<file path="src/rtl/memory_bus_arbiter.sv">
// Round-robin arbiter sharing one downstream MemoryBus slave among NUM_MASTERS
// requesters; responses are routed back by smID and outstanding reads are capped.

module memory_bus_arbiter_port (
  input  logic i_ms_valid,
  input  logic i_ms_write,
  input  logic i_room,
  input  logic i_sm_hit,
  input  logic i_sm_valid,
  output logic o_elig,
  output logic o_sm_valid
);
  // Writes never consume a read slot, so they stay eligible at the cap.
  assign o_elig     = i_ms_valid & (i_ms_write | i_room);
  assign o_sm_valid = i_sm_hit & i_sm_valid;
endmodule

module memory_bus_arbiter #(
  parameter int NUM_MASTERS     = 4,
  parameter int DATA_WIDTH      = 24,
  parameter int ADDRESS_WIDTH   = 32,
  parameter int ID_WIDTH        = 4,
  parameter int MAX_OUTSTANDING = 8
) (
  input  logic                                        clock,
  input  logic                                        reset,
  input  logic [NUM_MASTERS-1:0]                      up_msValid,
  output logic [NUM_MASTERS-1:0]                      up_msReady,
  input  logic [NUM_MASTERS-1:0][ADDRESS_WIDTH-1:0]   up_msAddress,
  input  logic [NUM_MASTERS-1:0][DATA_WIDTH-1:0]      up_msData,
  input  logic [NUM_MASTERS-1:0]                      up_msWrite,
  output logic [NUM_MASTERS-1:0]                      up_smValid,
  input  logic [NUM_MASTERS-1:0]                      up_smReady,
  output logic [NUM_MASTERS-1:0][DATA_WIDTH-1:0]      up_smData,
  output logic                                        dn_msValid,
  output logic [ADDRESS_WIDTH-1:0]                    dn_msAddress,
  output logic [DATA_WIDTH-1:0]                       dn_msData,
  output logic                                        dn_msWrite,
  output logic [ID_WIDTH-1:0]                         dn_msID,
  input  logic                                        dn_msReady,
  input  logic                                        dn_smValid,
  input  logic [DATA_WIDTH-1:0]                       dn_smData,
  input  logic [ID_WIDTH-1:0]                         dn_smID,
  output logic                                        dn_smReady,
  output logic [7:0]                                  outstanding,
  output logic                                        idError
);
  localparam int                GW     = (NUM_MASTERS > 1) ? $clog2(NUM_MASTERS) : 1;
  localparam logic [7:0]        MAX_OS = 8'(MAX_OUTSTANDING);
  localparam logic [ID_WIDTH:0] NM     = (ID_WIDTH+1)'(NUM_MASTERS);

  typedef enum logic {S_IDLE, S_GRANT} state_t;

  state_t                 r_state, w_state_nxt;
  logic [GW-1:0]          r_grant, r_last, w_pick, w_cand, w_sm_idx;
  logic [7:0]             r_outstanding;
  logic                   r_id_err;
  logic                   w_found, w_room, w_sm_known, w_req_hs, w_inc, w_dec;
  logic [NUM_MASTERS-1:0] w_elig;

  assign w_room     = r_outstanding < MAX_OS;
  assign w_sm_known = {1'b0, dn_smID} < NM;
  assign w_sm_idx   = dn_smID[GW-1:0];

  for (genvar i = 0; i < NUM_MASTERS; i++) begin : g_port
    memory_bus_arbiter_port u_port (
      .i_ms_valid (up_msValid[i]),
      .i_ms_write (up_msWrite[i]),
      .i_room     (w_room),
      .i_sm_hit   (w_sm_known && (w_sm_idx == GW'(i))),
      .i_sm_valid (dn_smValid),
      .o_elig     (w_elig[i]),
      .o_sm_valid (up_smValid[i])
    );
    assign up_smData[i] = dn_smData;
  end

  // Search starts one past the last winner and wraps.
  always_comb begin
    w_found = 1'b0;
    w_pick  = r_last;
    w_cand  = r_last;
    for (int off = 1; off <= NUM_MASTERS; off++) begin
      w_cand = GW'((int'(r_last) + off) % NUM_MASTERS);
      if (!w_found && w_elig[w_cand]) begin
        w_found = 1'b1;
        w_pick  = w_cand;
      end
    end
  end

  always_comb begin
    w_state_nxt = r_state;
    dn_msValid  = 1'b0;
    up_msReady  = '0;
    case (r_state)
      S_IDLE:  if (w_found) w_state_nxt = S_GRANT;
      S_GRANT: begin
        dn_msValid          = up_msValid[r_grant];
        up_msReady[r_grant] = dn_msReady;
        if (dn_msValid && dn_msReady) w_state_nxt = S_IDLE;
      end
      default: w_state_nxt = S_IDLE;
    endcase
  end

  assign dn_msAddress = up_msAddress[r_grant];
  assign dn_msData    = up_msData[r_grant];
  assign dn_msWrite   = up_msWrite[r_grant];
  assign dn_msID      = ID_WIDTH'(r_grant);

  // Unknown IDs are drained so a bad slave cannot wedge the response channel.
  assign dn_smReady = w_sm_known ? up_smReady[w_sm_idx] : 1'b1;

  assign w_req_hs = dn_msValid & dn_msReady;
  assign w_inc    = w_req_hs & ~dn_msWrite;
  assign w_dec    = dn_smValid & dn_smReady & w_sm_known & (r_outstanding != 8'd0);

  always_ff @(posedge clock or negedge reset) begin
    if (!reset) r_state <= S_IDLE;
    else        r_state <= w_state_nxt;
  end

  always_ff @(posedge clock or negedge reset) begin
    if (!reset) begin
      r_grant       <= '0;
      r_last        <= GW'(NUM_MASTERS - 1);
      r_outstanding <= '0;
      r_id_err      <= 1'b0;
    end else begin
      if (r_state == S_IDLE && w_found) r_grant <= w_pick;
      if (w_req_hs) r_last <= r_grant;
      if (w_inc && !w_dec)      r_outstanding <= r_outstanding + 8'd1;
      else if (w_dec && !w_inc) r_outstanding <= r_outstanding - 8'd1;
      if (dn_smValid && !w_sm_known) r_id_err <= 1'b1;
    end
  end

  assign outstanding = r_outstanding;
  assign idError     = r_id_err;
endmodule

</file>
<file path="config.mk">
export PLATFORM = ihp-sg13g2
export DESIGN_NAME = memory_bus_arbiter
export DESIGN_NICKNAME = d
export VERILOG_FILES = /design/src/rtl/memory_bus_arbiter.sv
export SDC_FILE = /design/constraint.sdc
export NUM_CORES = 1
export LEC_CHECK = 0
export ABC_AREA = 1
export BUFFER_PORTS_ARGS = -buffer_cell sg13g2_buf_2
export CAP_MARGIN = 20
export CORE_ASPECT_RATIO = 1.25
export CORE_MARGIN = 35
export CORE_UTILIZATION = 36
export CTS_CLUSTER_DIAMETER = 50
export DETAILED_ROUTE_END_ITERATION = 8
export PLACE_DENSITY = 0.89
export SLEW_MARGIN = 20
export SYNTH_ARGS = -nofsm -noshare
export SYNTH_HDL_FRONTEND = slang
export SYNTH_SLANG_ARGS = --single-unit
</file>
<file path="constraint.sdc">
create_clock -name clock -period 4 [get_ports clock]
set_input_delay 0.8 -clock clock [delete_from_list [all_inputs] [get_ports clock]]
set_output_delay 0.8 -clock clock [all_outputs]
set_load 0.05 [all_outputs]
</file>
======== Word-level counts from Yosys, hierarchy flattened ========
Index checks and enable logic that the tools add are counted.
operators by class
  equal/unequal tests ..................... 3
  muxes and demuxes ....................... 36
  reductions and logical operators ........ 22
  add/subtract/negate cells ............... 6
  $lt $le $gt $ge ......................... 9
  bitwise gates (word level) .............. 20
operators by type and width
  cell                                                                   number
  32-bit binary-select mux with 2-bit select                             1
  24-bit binary-select mux with 2-bit select                             1
  32-bit 2-to-1 mux                                                      1
  24-bit 2-to-1 mux                                                      1
  2-bit by 3-bit < comparator with 1-bit output (second input constant)  6
  1-bit 2-to-1 mux                                                       16
  8-bit 2-to-1 mux                                                       2
  1-bit binary-select mux with 2-bit select                              7
  1-bit bitwise AND                                                      13
  1-bit logical AND                                                      13
  8-bit by 1-bit adder with 8-bit output (second input constant)         1
  8-bit by 4-bit < comparator with 1-bit output (second input constant)  1
  2-bit 2-to-1 mux                                                       4
  8-bit nonzero test                                                     1
  8-bit by 1-bit subtractor with 8-bit output (second input constant)    1
  1-bit zero test                                                        6
  2-bit by 1-bit adder with 2-bit output (second input constant)         2
  2-bit adder (second input constant)                                    2
  4-bit bitwise AND                                                      1
  2-bit equality test (second input constant)                            2
  4-bit by 3-bit < comparator with 1-bit output (second input constant)  1
  4-bit 2-to-1 mux                                                       1
  1-bit bitwise OR                                                       4
  1-bit demux with 2-bit select                                          1
  6 further kinds                                                        7
word-level totals
  input port bits ......................... 268
  flip-flop bits (word level) ............. 14
  word-level logic and storage cells ...... 101

======== Logic depth before layout (Yosys ltp) ========
Gate-level depths: netlist (run 1).
  depth after elaboration ................. 17
  gate-level depth with buffers ........... 18

======== Hierarchy ========
From an unflattened synthesis (run 1), not the netlist that was laid out.
unflattened totals
  cells, all modules ...................... 492
  area total of the unflattened synthesis .. 4753.0 µm²
modules (own cells, without submodules)
  module                   area each (µm²)  times used  cells each
  memory_bus_arbiter       4607.9           1           476
  memory_bus_arbiter_port  36.3             4           4

======== Worst setup path before layout (run 1) ========
Ideal clock, no wire load.
  path type ............................... input to output
  start point ............................. input port up_msValid[0]
  end point ............................... output port dn_msValid
  arrival ................................. 1.314 ns
  buffers on the path ..................... 0
  data required time ...................... 3.200 ns
  setup slack ............................. 1.886 ns
  cell stages on the path ................. 4
  path through ............................ inv_1 nor3_1 nor2_1 a21oi_1
between the ends
  word-level cells in the longest chain between the ends .. 3
ends and longest elaborated chain
  item                                       RTL line  text
  start: declaration                         27        input logic [NUM_MASTERS-1:0] up_msValid,
  1-bit binary-select mux with 2-bit select  99        dn_msValid = up_msValid[r_grant];
  1-bit 2-to-1 mux (implied by the code)     99
  1-bit 2-to-1 mux                           96        case (r_state)
  end: declaration                           35        output logic dn_msValid,
Every way passes these cells. The select of a mux whose other input is x is not followed.

======== Worst setup path in the final report (run 1) ========
  start point ............................. register r_grant[0]
  end point ............................... output port dn_msAddress[17]
between the ends
  word-level cells in the longest chain between the ends .. 2
ends and longest elaborated chain
  item                                        RTL line  text
  start: declaration                          55        logic [GW-1:0] r_grant, r_last, w_pick, w_cand, w_sm_idx;
  start signal: assignment                    131       if (r_state == S_IDLE && w_found) r_grant <= w_pick;
  32-bit binary-select mux with 2-bit select  107       assign dn_msAddress = up_msAddress[r_grant];
  32-bit 2-to-1 mux (implied by the code)     107
  end: declaration                            36        output logic [ADDRESS_WIDTH-1:0] dn_msAddress,
Every way passes these cells. The select of a mux whose other input is x is not followed.

==> flow_summary_export.csv, run 1 <==
group,metric,value,unit
grt,grt_max_degree,9,
timing,rsz0062_at_grt,"no",
logic_synthesis,yosysSeqAreaShare,14.35,%
logic_synthesis,avgSynthCellArea,9.701,um2
critical_path,critical-path-max-stage-delay,310,ps
place,hpwl,27.75,mm
critical_path,startpoint_type,"register",
die,die_x,173.1,um
drt,vias_per_cell,6.287,
final_layout,diodes,0,
timing,maxSlewViolCount,0,
logic_synthesis,synth_seq_cells,14,
logic_synthesis,synth_top_area_share,25.43,%
cts,cts.path.max_buffers,2,
critical_path,timing.critical_path.max_delay_family,"buffers and inverters",
grt,grt_pass1_vias,4175,
timing,fin_crit_sh,64.85,%
critical_path,worstSetupPathType,"register to primary output",
die,die_h,198.9,um
critical_path,path_buf_inv,5,
pwr,power.density,344.4,nW/um2
place,dp_cells,722,
pwr,p_leak,404.3,nW
grt,antenna_found_initial,0,
drt,ant_nets,0,
outcome,status,"finished clean",
drt,vias,4558,
grt,grt-ovfl-total,0,
final_layout,stdcell_count,725,
timing,setup_viol,0,
grt,grt_util_all_layers,10.76,%
logic_synthesis,synth_ff_type,"dfrbpq_1",
logic_synthesis,yosysWarnings,1,
timing,hold_viol_final,0,
die,io_pins,444,
critical_path,path_max_fanout,8,
cts,cts_hold_buf,0,
die,die_area,34420,um2
critical_path,slowest_stage,"nor2_1",
critical_path,worstPathArrival,1790,ps
critical_path,end_kind,"primary output",
drt,drt_iter0_markers,525,
logic_synthesis,yosys-top-cells-area,"a22oi_1 25%, buf_1 19%, nand2_1 16%",
cts,cts-resized-gates,0,
die,core,12810,um2
final_layout,final_nets,995,
logic_synthesis,ys_types,25,
timing,worst_pin_slew,336.7,ps
cts,insertion_delay,180,ps
cts,h-tree-depth,1,
timing,period_minus_slack,2594,ps
final_layout,final_layout_size_suffix_gt1_share,47.31,%
die,initial_core_util,37.33,%
cts,tritoncts,"built",
final_layout,finalInstanceArea,7054,um2
grt,grt_pass1_wl,39.37,mm
die,taps,0,
critical_path,cp_cell_sequence,"buf_1 > nor2_1 > buf_1 > buf_1 > buf_1 > a22oi_1 > nand2_1 > buf_2",
cts,post_cts.repair.setup_buffers,0,
logic_synthesis,synthCells,493,
cts,clkTransAtPathRegs,50,ps
cts,root_buffer,"buf_4",
critical_path,crit_top_cell,"buf_1",
timing,relSlewSlack,86.57,%
timing,fin_skew,3.122,ps
flow_run,max-cap-violations,0,
logic_synthesis,synth_top_cell_by_area,"a22oi_1",
place,portBuffers,321,
min_path,hold_class,"register to register",
logic_synthesis,synthTopCellsByCount,"127 x buf_1, 112 x a22oi_1, 103 x nand2_1",
timing,fmax,0.3855,GHz
place,place_area,7011,um2
drt,drt_pass1_iterations,4,
critical_path,cp_data_required_time,3200,ps
timing,setup_tns,0,ps
place,gp_congestion,0.6961,
cts,clock_sinks,14,
timing,drv_fanout,0,
drt,drc,0,
final_layout,area_delta_synth_final,47.50,%
pwr,max-vdd-ir-drop,5411,uV
final_layout,post-route-util,55.06,%
die,num_rows,33,
pwr,fin_total_pwr,2.430,mW
logic_synthesis,yosysMostFrequentCell,"buf_1",
logic_synthesis,syn_area,4783,um2
cts,cts_buffers,3,
drt,wire_per_inst,41.27,um
drt,totalWireLength,29.92,mm
[metal layers]
layer	routed length [um]	track usage [%]
Metal4	1280	0.2569
Metal5	46	0
Metal2	13910	24.10
Metal3	14680	19.22
[placed cells by master (no fill, tap or decap)]
master	instances
nor2b_2	1
inv_2	3
o21ai_1	21
nor2b_1	9
dfrbpq_1	14
inv_1	27
a22oi_1	112
xor2_1	2
tielo	2
a21o_1	1
inv_4	1
buf_2	321
nand2_2	7
nand2_1	103
nor3_1	7
xnor2_1	6
buf_4	3
nand2b_1	2
nor2_2	6
a21oi_2	1
a21oi_1	9
nand3_1	13
buf_1	35
nor2_1	16
nand4_1	2
and2_1	1
[cell families (layout without fill, tap and decap cells)]
group	Yosys count	count (layout)	synth area share [%]
buf+inv	159	390	23.54
compound gates	144	144	31.69
other cells	1	2	0.1519
flops	14	14	14.35
xor+xnor	8	8	2.430
simple gates	167	167	27.83
[through the flow]
step / hold WS [ps] / setup WS (ps)
finish: 292.0 / 1406
global route: 308.5 / 1254
CTS: 295.0 / 1388
detailed placement: 281.0 / 1480
global placement: 276.8 / 1638
floorplan: 294.7 / 1886
[flip-flops by register name (all words and copies together), names as in the netlist]
signal       flops
r_state          1
r_last           2
idError          1
outstanding      8
r_grant          2
[final timing paths]
| kind | startpoint | endpoint | slack (ps) | cells past startpoint |
|---|---|---|---|---|
| worst max-delay path | r_grant[0] | dn_msAddress[17] | 1410 | 8 |
| worst min-delay path | idError | idError | 290 | 1 |
| worst max register to register | r_grant[0] | outstanding[7] | 1720 | 18 |
| worst min register to register | idError | idError | 290 | 1 |
| max in group asynchronous | reset | r_grant[0] | 2820 | 2 |
| min in group asynchronous | reset | outstanding[1] | 870 | 1 |
[power by group]
part / total [mW] / switching (mW) / internal [mW]
sequential: 0.327 / 0.0508 / 0.276
clock: 0.0573 / 0.0293 / 0.0277
combinational: 2.05 / 1.46 / 0.584
total: 2.43 / 1.54 / 0.888
[cell type report]
class	instances	area, um2
fillers	792	5759
repair buffers	356	3166
tie cells	2	14.52
multi-input cells	319	2965
clock buffers	3	43.55
inverters	31	179.6
flip-flops and latches	14	685.8
Power figures use the tool's default switching activity.
==> inputs of run 2 (changes only) <==
--- a/config.mk
+++ b/config.mk
@@ -10,10 +10,10 @@
 export CAP_MARGIN = 20
 export CORE_ASPECT_RATIO = 1.25
 export CORE_MARGIN = 35
-export CORE_UTILIZATION = 36
+export CORE_UTILIZATION = 34
 export CTS_CLUSTER_DIAMETER = 50
 export DETAILED_ROUTE_END_ITERATION = 8
-export PLACE_DENSITY = 0.89
+export PLACE_DENSITY = 0.84
 export SLEW_MARGIN = 20
 export SYNTH_ARGS = -nofsm -noshare
 export SYNTH_HDL_FRONTEND = slang
==> constraint.sdc (replaced) <==
create_clock -name clock -period 2.7 [get_ports clock]
set_input_delay 0.54 -clock clock [delete_from_list [all_inputs] [get_ports clock]]
set_output_delay 0.54 -clock clock [all_outputs]
set_load 0.05 [all_outputs]
==> run 2 against run 1 <==
Compared with the run above: combinational power up 48%; cell area up 0.21%; die area up 3.6%; final cell count up 0.28%; register-to-register slack worse by 860 ps; sequential share of layout area about the same; critical endpoint is now dn_msData[13]; largest cell class unchanged.
==> flow_summary_export.csv, run 2 (synthesis gave the netlist of run 1 again) <==
group,metric,value,unit
outcome,status,"finished clean",
grt,grt-ovfl-total,0,
grt,grt_util_all_layers,10.44,%
drt,drt_pass1_iterations,4,
final_layout,final_layout_size_suffix_gt1_share,47.18,%
drt,routed-wl-metal3,15.70,mm
final_layout,fillers,863,
critical_path,startpoint_type,"register",
grt,grt_max_degree,9,
drt,wl_metal4,1.199,mm
cts,h-tree-depth,1,
die,core,13570,um2
final_layout,final_nets,997,
place,portBuffers,321,
pwr,max-vdd-ir-drop,9859,uV
timing,rsz0062_at_grt,"no",
timing,fin_crit_sh,82.23,%
grt,grt_pass1_vias,4174,
pwr,fin_total_pwr,3.606,mW
die,die_x,176.1,um
pwr,power.density,510.1,nW/um2
cts,root_buffer,"buf_4",
die,num_rows,34,
drt,wl_metal2,13.23,mm
cts,clkTransAtPathRegs,50,ps
pwr,p_leak,448.4,nW
cts,cts-resized-gates,0,
cts,clock_sinks,14,
cts,cts_hold_buf,0,
place,gp_congestion,0.7155,
timing,period_minus_slack,2220,ps
die,initial_core_util,35.24,%
die,die_h,202.6,um
cts,cts.path.max_buffers,2,
critical_path,worstPathArrival,1680,ps
timing,hold_viol_final,0,
timing,fmax,0.4504,GHz
drt,vias_per_cell,6.300,
critical_path,worstSetupPathType,"register to primary output",
timing,fin_skew,5.275,ps
flow_run,max-cap-violations,0,
timing,fin_ws,479.8,ps
drt,ant_nets,0,
timing,setup_viol,0,
place,hpwl,27.98,mm
min_path,hold_class,"register to register",
drt,drt_iter0_markers,422,
die,die_area,35670,um2
cts,tritoncts,"built",
critical_path,end_kind,"primary output",
grt,antenna_found_initial,0,
drt,drc,0,
place,place_ws,634.4,ps
final_layout,post-route-util,52.09,%
die,io_pins,444,
final_layout,mostFrequentLayoutCell,"buf_2",
cts,post_cts.repair.setup_buffers,0,
final_layout,diodes,0,
final_layout,stdcell_count,727,
cts,cts_buffers,3,
die,taps,0,
cts,insertion_delay,180,ps
drt,totalWireLength,30.13,mm
final_layout,area_delta_synth_final,47.80,%
final_layout,layout_common_cells,"321 x buf_2, 112 x a22oi_1, 103 x nand2_1",
timing,drv_fanout,0,
timing,relSlewSlack,87.85,%
critical_path,path_max_fanout,8,
timing,worst_pin_slew,304.5,ps
timing,setup_tns,0,ps
critical_path,cp_data_required_time,2160,ps
final_layout,largest_reg_flops,8,
grt,grt_pass1_wl,39.38,mm
timing,maxSlewViolCount,0,
place,dp_cells,724,
drt,wire_per_inst,41.44,um
drt,vias,4580,
[run 2: cell count changes in the layout (fill, tap and decap cells not counted), sizes merged]
cell,change
buf,+2
[run 2: final timing paths]
| check | from | endpoint | slack (ps) | cells after the start |
|---|---|---|---|---|
| hold reg to reg | idError | idError | 300 | 1 |
| min in group asynchronous | reset | outstanding[0] | 620 | 1 |
| max in group asynchronous | reset | r_grant[1] | 1790 | 2 |
| hold / removal | idError | idError | 300 | 1 |
| setup reg to reg | r_grant[0] | outstanding[6] | 860 | 17 |
| setup / recovery | r_grant[1] | dn_msData[13] | 480 | 8 |
[run 2: cell type report]
type	instances	area (um2)	area share (%)
Tie cell	2	14.52	0.2053
Inverter	31	179.6	2.541
Clock buffer	3	43.55	0.6160
Timing Repair Buffer	358	3181	44.99
Sequential cell	14	685.8	9.702
Multi-Input combinational cell	319	2965	41.94
[run 2: metal layers]
layer | track usage [%] | part of all wire, % | vias to the layer above
Metal1 | - | - | 2086
Metal2 | 22.55 | 44 | 2261
Metal3 | 19.32 | 52 | 233
Metal4 | 0.1090 | 4.0 | 0
Metal5 | 0 | 0 | -
[run 2: report_power, final]
group          switching [mW]  internal (mW)
logic                    2.17          0.870
clock network          0.0421         0.0410
registers              0.0772          0.409
[run 2: critical path, cell delays in order, from the launching register on]
cell      delay, ps
dfrbpq_1        280
inv_1            90
nor2_1          230
buf_1           200
buf_1           160
buf_1           200
a22oi_1          90
nand2_1          70
buf_2           180
[run 2: metrics by stage]
stage	cell area, um2	hold WS (ps)
floorplan	4790	294.7
detailed placement	7025	289.3
finish	7069	299.0
global route	7069	313.1
CTS	7069	305.8
global placement	7025	275.6
==> inputs of run 3 (changes only) <==
--- a/config.mk
+++ b/config.mk
@@ -10,10 +10,10 @@
 export CAP_MARGIN = 20
 export CORE_ASPECT_RATIO = 1.25
 export CORE_MARGIN = 35
-export CORE_UTILIZATION = 34
+export CORE_UTILIZATION = 30
 export CTS_CLUSTER_DIAMETER = 50
 export DETAILED_ROUTE_END_ITERATION = 8
-export PLACE_DENSITY = 0.84
+export PLACE_DENSITY = 0.79
 export SLEW_MARGIN = 20
 export SYNTH_ARGS = -nofsm -noshare
 export SYNTH_HDL_FRONTEND = slang
==> constraint.sdc (replaced) <==
create_clock -name clock -period 1.8 [get_ports clock]
set_input_delay 0.36 -clock clock [delete_from_list [all_inputs] [get_ports clock]]
set_output_delay 0.36 -clock clock [all_outputs]
set_load 0.05 [all_outputs]
==> run 3 against run 2 <==
Compared with the run above: routed wire length decreased by 2.8%; largest cell class unchanged; cell area increased by 2.2%; critical path type unchanged; largest power group unchanged; combinational power increased by 52%.
==> flow_summary_export.csv, run 3 (synthesis gave the netlist of run 1 again) <==
group,metric,value,unit
outcome,status,"finished clean",
critical_path,rr_worst_depth,15,
grt,grt_pass1_wl,37.96,mm
grt,grt_pass1_vias,4124,
critical_path,worstPathArrival,1330,ps
pwr,power.share.switching,62.36,%
place,place_ws,58.53,ps
final_layout,layout_common_cells,"334 x buf_2, 112 x a22oi_1, 103 x nand2_1",
die,initial_core_util,31.16,%
cts,insertion_delay,180,ps
place,gp_congestion,0.6751,
pwr,comb_power_share,84.4,%
drt,vias_per_cell,5.895,
pwr,p_leak,542.3,nW
cts,clock_sinks,14,
min_path,min_path_cells,1,
timing,drv_fanout,0,
grt,grt_max_degree,9,
critical_path,critPathCapture,"dn_msAddress[24]",
die,die_x,182.9,um
critical_path,startpoint,"r_grant[0]",
final_layout,final_nets,1014,
place,hpwl,27.00,mm
critical_path,path_buf_inv,4,
cts,cts_buffers,3,
drt,drt_pass1_iterations,4,
drt,vias,4386,
critical_path,cp_data_required_time,1440,ps
pwr,p_clk_share,2.3,%
min_path,hold_class,"register to register",
die,core,15350,um2
critical_path,worstSetupPathType,"register to primary output",
drt,totalWireLength,29.27,mm
critical_path,r2r-start,"r_grant[1]",
drt,drt_iter0_markers,262,
die,die_area,38630,um2
pwr,max-vdd-ir-drop,19240,uV
cts,cts_hold_buf,0,
timing,setup_viol,0,
cts,clkTransAtPathRegs,50,ps
pwr,power.density,759.4,nW/um2
critical_path,cp_cell_sequence,"nor2_1 > buf_1 > buf_1 > buf_2 > a22oi_1 > nand2_1 > buf_2",
critical_path,path_max_fanout,8,
critical_path,startpoint_type,"register",
final_layout,area_delta_synth_final,51.10,%
pwr,p_seq_share,13.2,%
timing,worst_pin_slew,244.5,ps
final_layout,mostFrequentLayoutCell,"buf_2",
critical_path,critical-path-max-stage-delay,230,ps
final_layout,final_layout_size_suffix_gt1_share,48.25,%
final_layout,largest_reg_flops,8,
pwr,intPower,2.065,mW
grt,grt-ovfl-total,0,
critical_path,slowest_stage,"dfrbpq_2",
die,taps,0,
drt,wire_per_inst,39.34,um
cts,cts.path.max_buffers,2,
critical_path,timing.critical_path.max_delay_family,"buffers and inverters",
place,portBuffers,321,
timing,fin_crit_sh,93.71,%
timing,period_minus_slack,1687,ps
place,dp_cells,738,
pwr,power.switching,3.423,mW
timing,fmax,0.5929,GHz
cts,tritoncts,"built",
final_layout,fillers,1029,
timing,fin_ws,113.3,ps
critical_path,cp.depth,7,
flow_run,max-cap-violations,0,
timing,relSlewSlack,90.25,%
timing,maxSlewViolCount,0,
final_layout,stdcell_count,744,
final_layout,diodes,0,
cts,h-tree-depth,1,
critical_path,reg2reg_slack,150,ps
drt,drc,0,
die,num_rows,36,
timing,fin_skew,0.3618,ps
drt,ant_nets,0,
die,die_h,211.2,um
grt,grt_util_all_layers,9.316,%
timing,hold_viol_final,0,
grt,antenna_found_initial,0,
cts,root_buffer,"buf_4",
critical_path,end_kind,"primary output",
critical_path,regToRegEndpoint,"outstanding[5]",
die,io_pins,444,
run 3: cell count changes in the layout (fill, tap and decap cells not counted), sizes merged:
cell and change:
buf +17
run 3: worst register-to-register path, delay by kind of cell, from the launching register on:
family	cells	stage delay [ps]
and+or+nand+nor	6	530
AOI/OAI and AO/OA	3	200
DFF	1	220
buffers and inverters	5	420
xor gates and xnor gates	1	160
run 3: cell type report:
type,count,area [um2],share of cell area [%]
flip-flops and latches,14,689.5,9.541
multi-input cells,319,2965,41.02
tie cells,2,14.52,0.2009
repair buffers,375,3335,46.15
inverters,31,179.6,2.486
clock buffers,3,43.55,0.6026
run 3: routing by layer:
layer / share of wire (%) / vias up / track usage, % / wire length (um)
Metal3: 52 / 131 / 17.46 / 15150
Metal5: 0 / - / 0 / 0
Metal2: 45 / 2134 / 19.78 / 13120
Metal4: 3.4 / 0 / 0.1908 / 993
Metal1: - / 2121 / - / -
run 3: what timing repair did:
item / 4_1_cts / 5_1_grt
setup buffers: 0 / 3
pin swaps: 0 / 3
gates resized for setup: 6 / 10
setup endpoints to repair: 17 / 48
run 3: power groups by stage:
stage,clock network [mW],registers (mW),logic [mW]
5_1_grt,0.146,0.741,4.95
6_report,0.129,0.727,4.63
3_3_place_gp,0,0.727,4.57
3_5_place_dp,0,0.730,4.57
4_1_cts,0.132,0.725,4.59
2_1_floorplan,0,0.860,3.13
run 3: worst min-delay path by stage:
stage / from / endpoint / slack, ps
after floorplan: r_state / r_state / 290
after global placement: idError / idError / 270
after detailed placement: idError / idError / 290
after CTS: idError / idError / 310
after global routing: idError / idError / 320
final: idError / idError / 300
run 3: stage by stage:
stage	hold WS (ps)	util (%)	TNS [ps]	total power, mW	cell area (um2)
final	301.3	47.08	0	5.488	7227
after global routing	319.3	47.08	-22.79	5.835	7227
after CTS	307.5	46.80	0	5.451	7183
after detailed placement	293.2	46.44	0	5.299	7129
after global placement	274.3	46.44	0	5.293	7129
after floorplan	294.7	-	0	3.989	4790
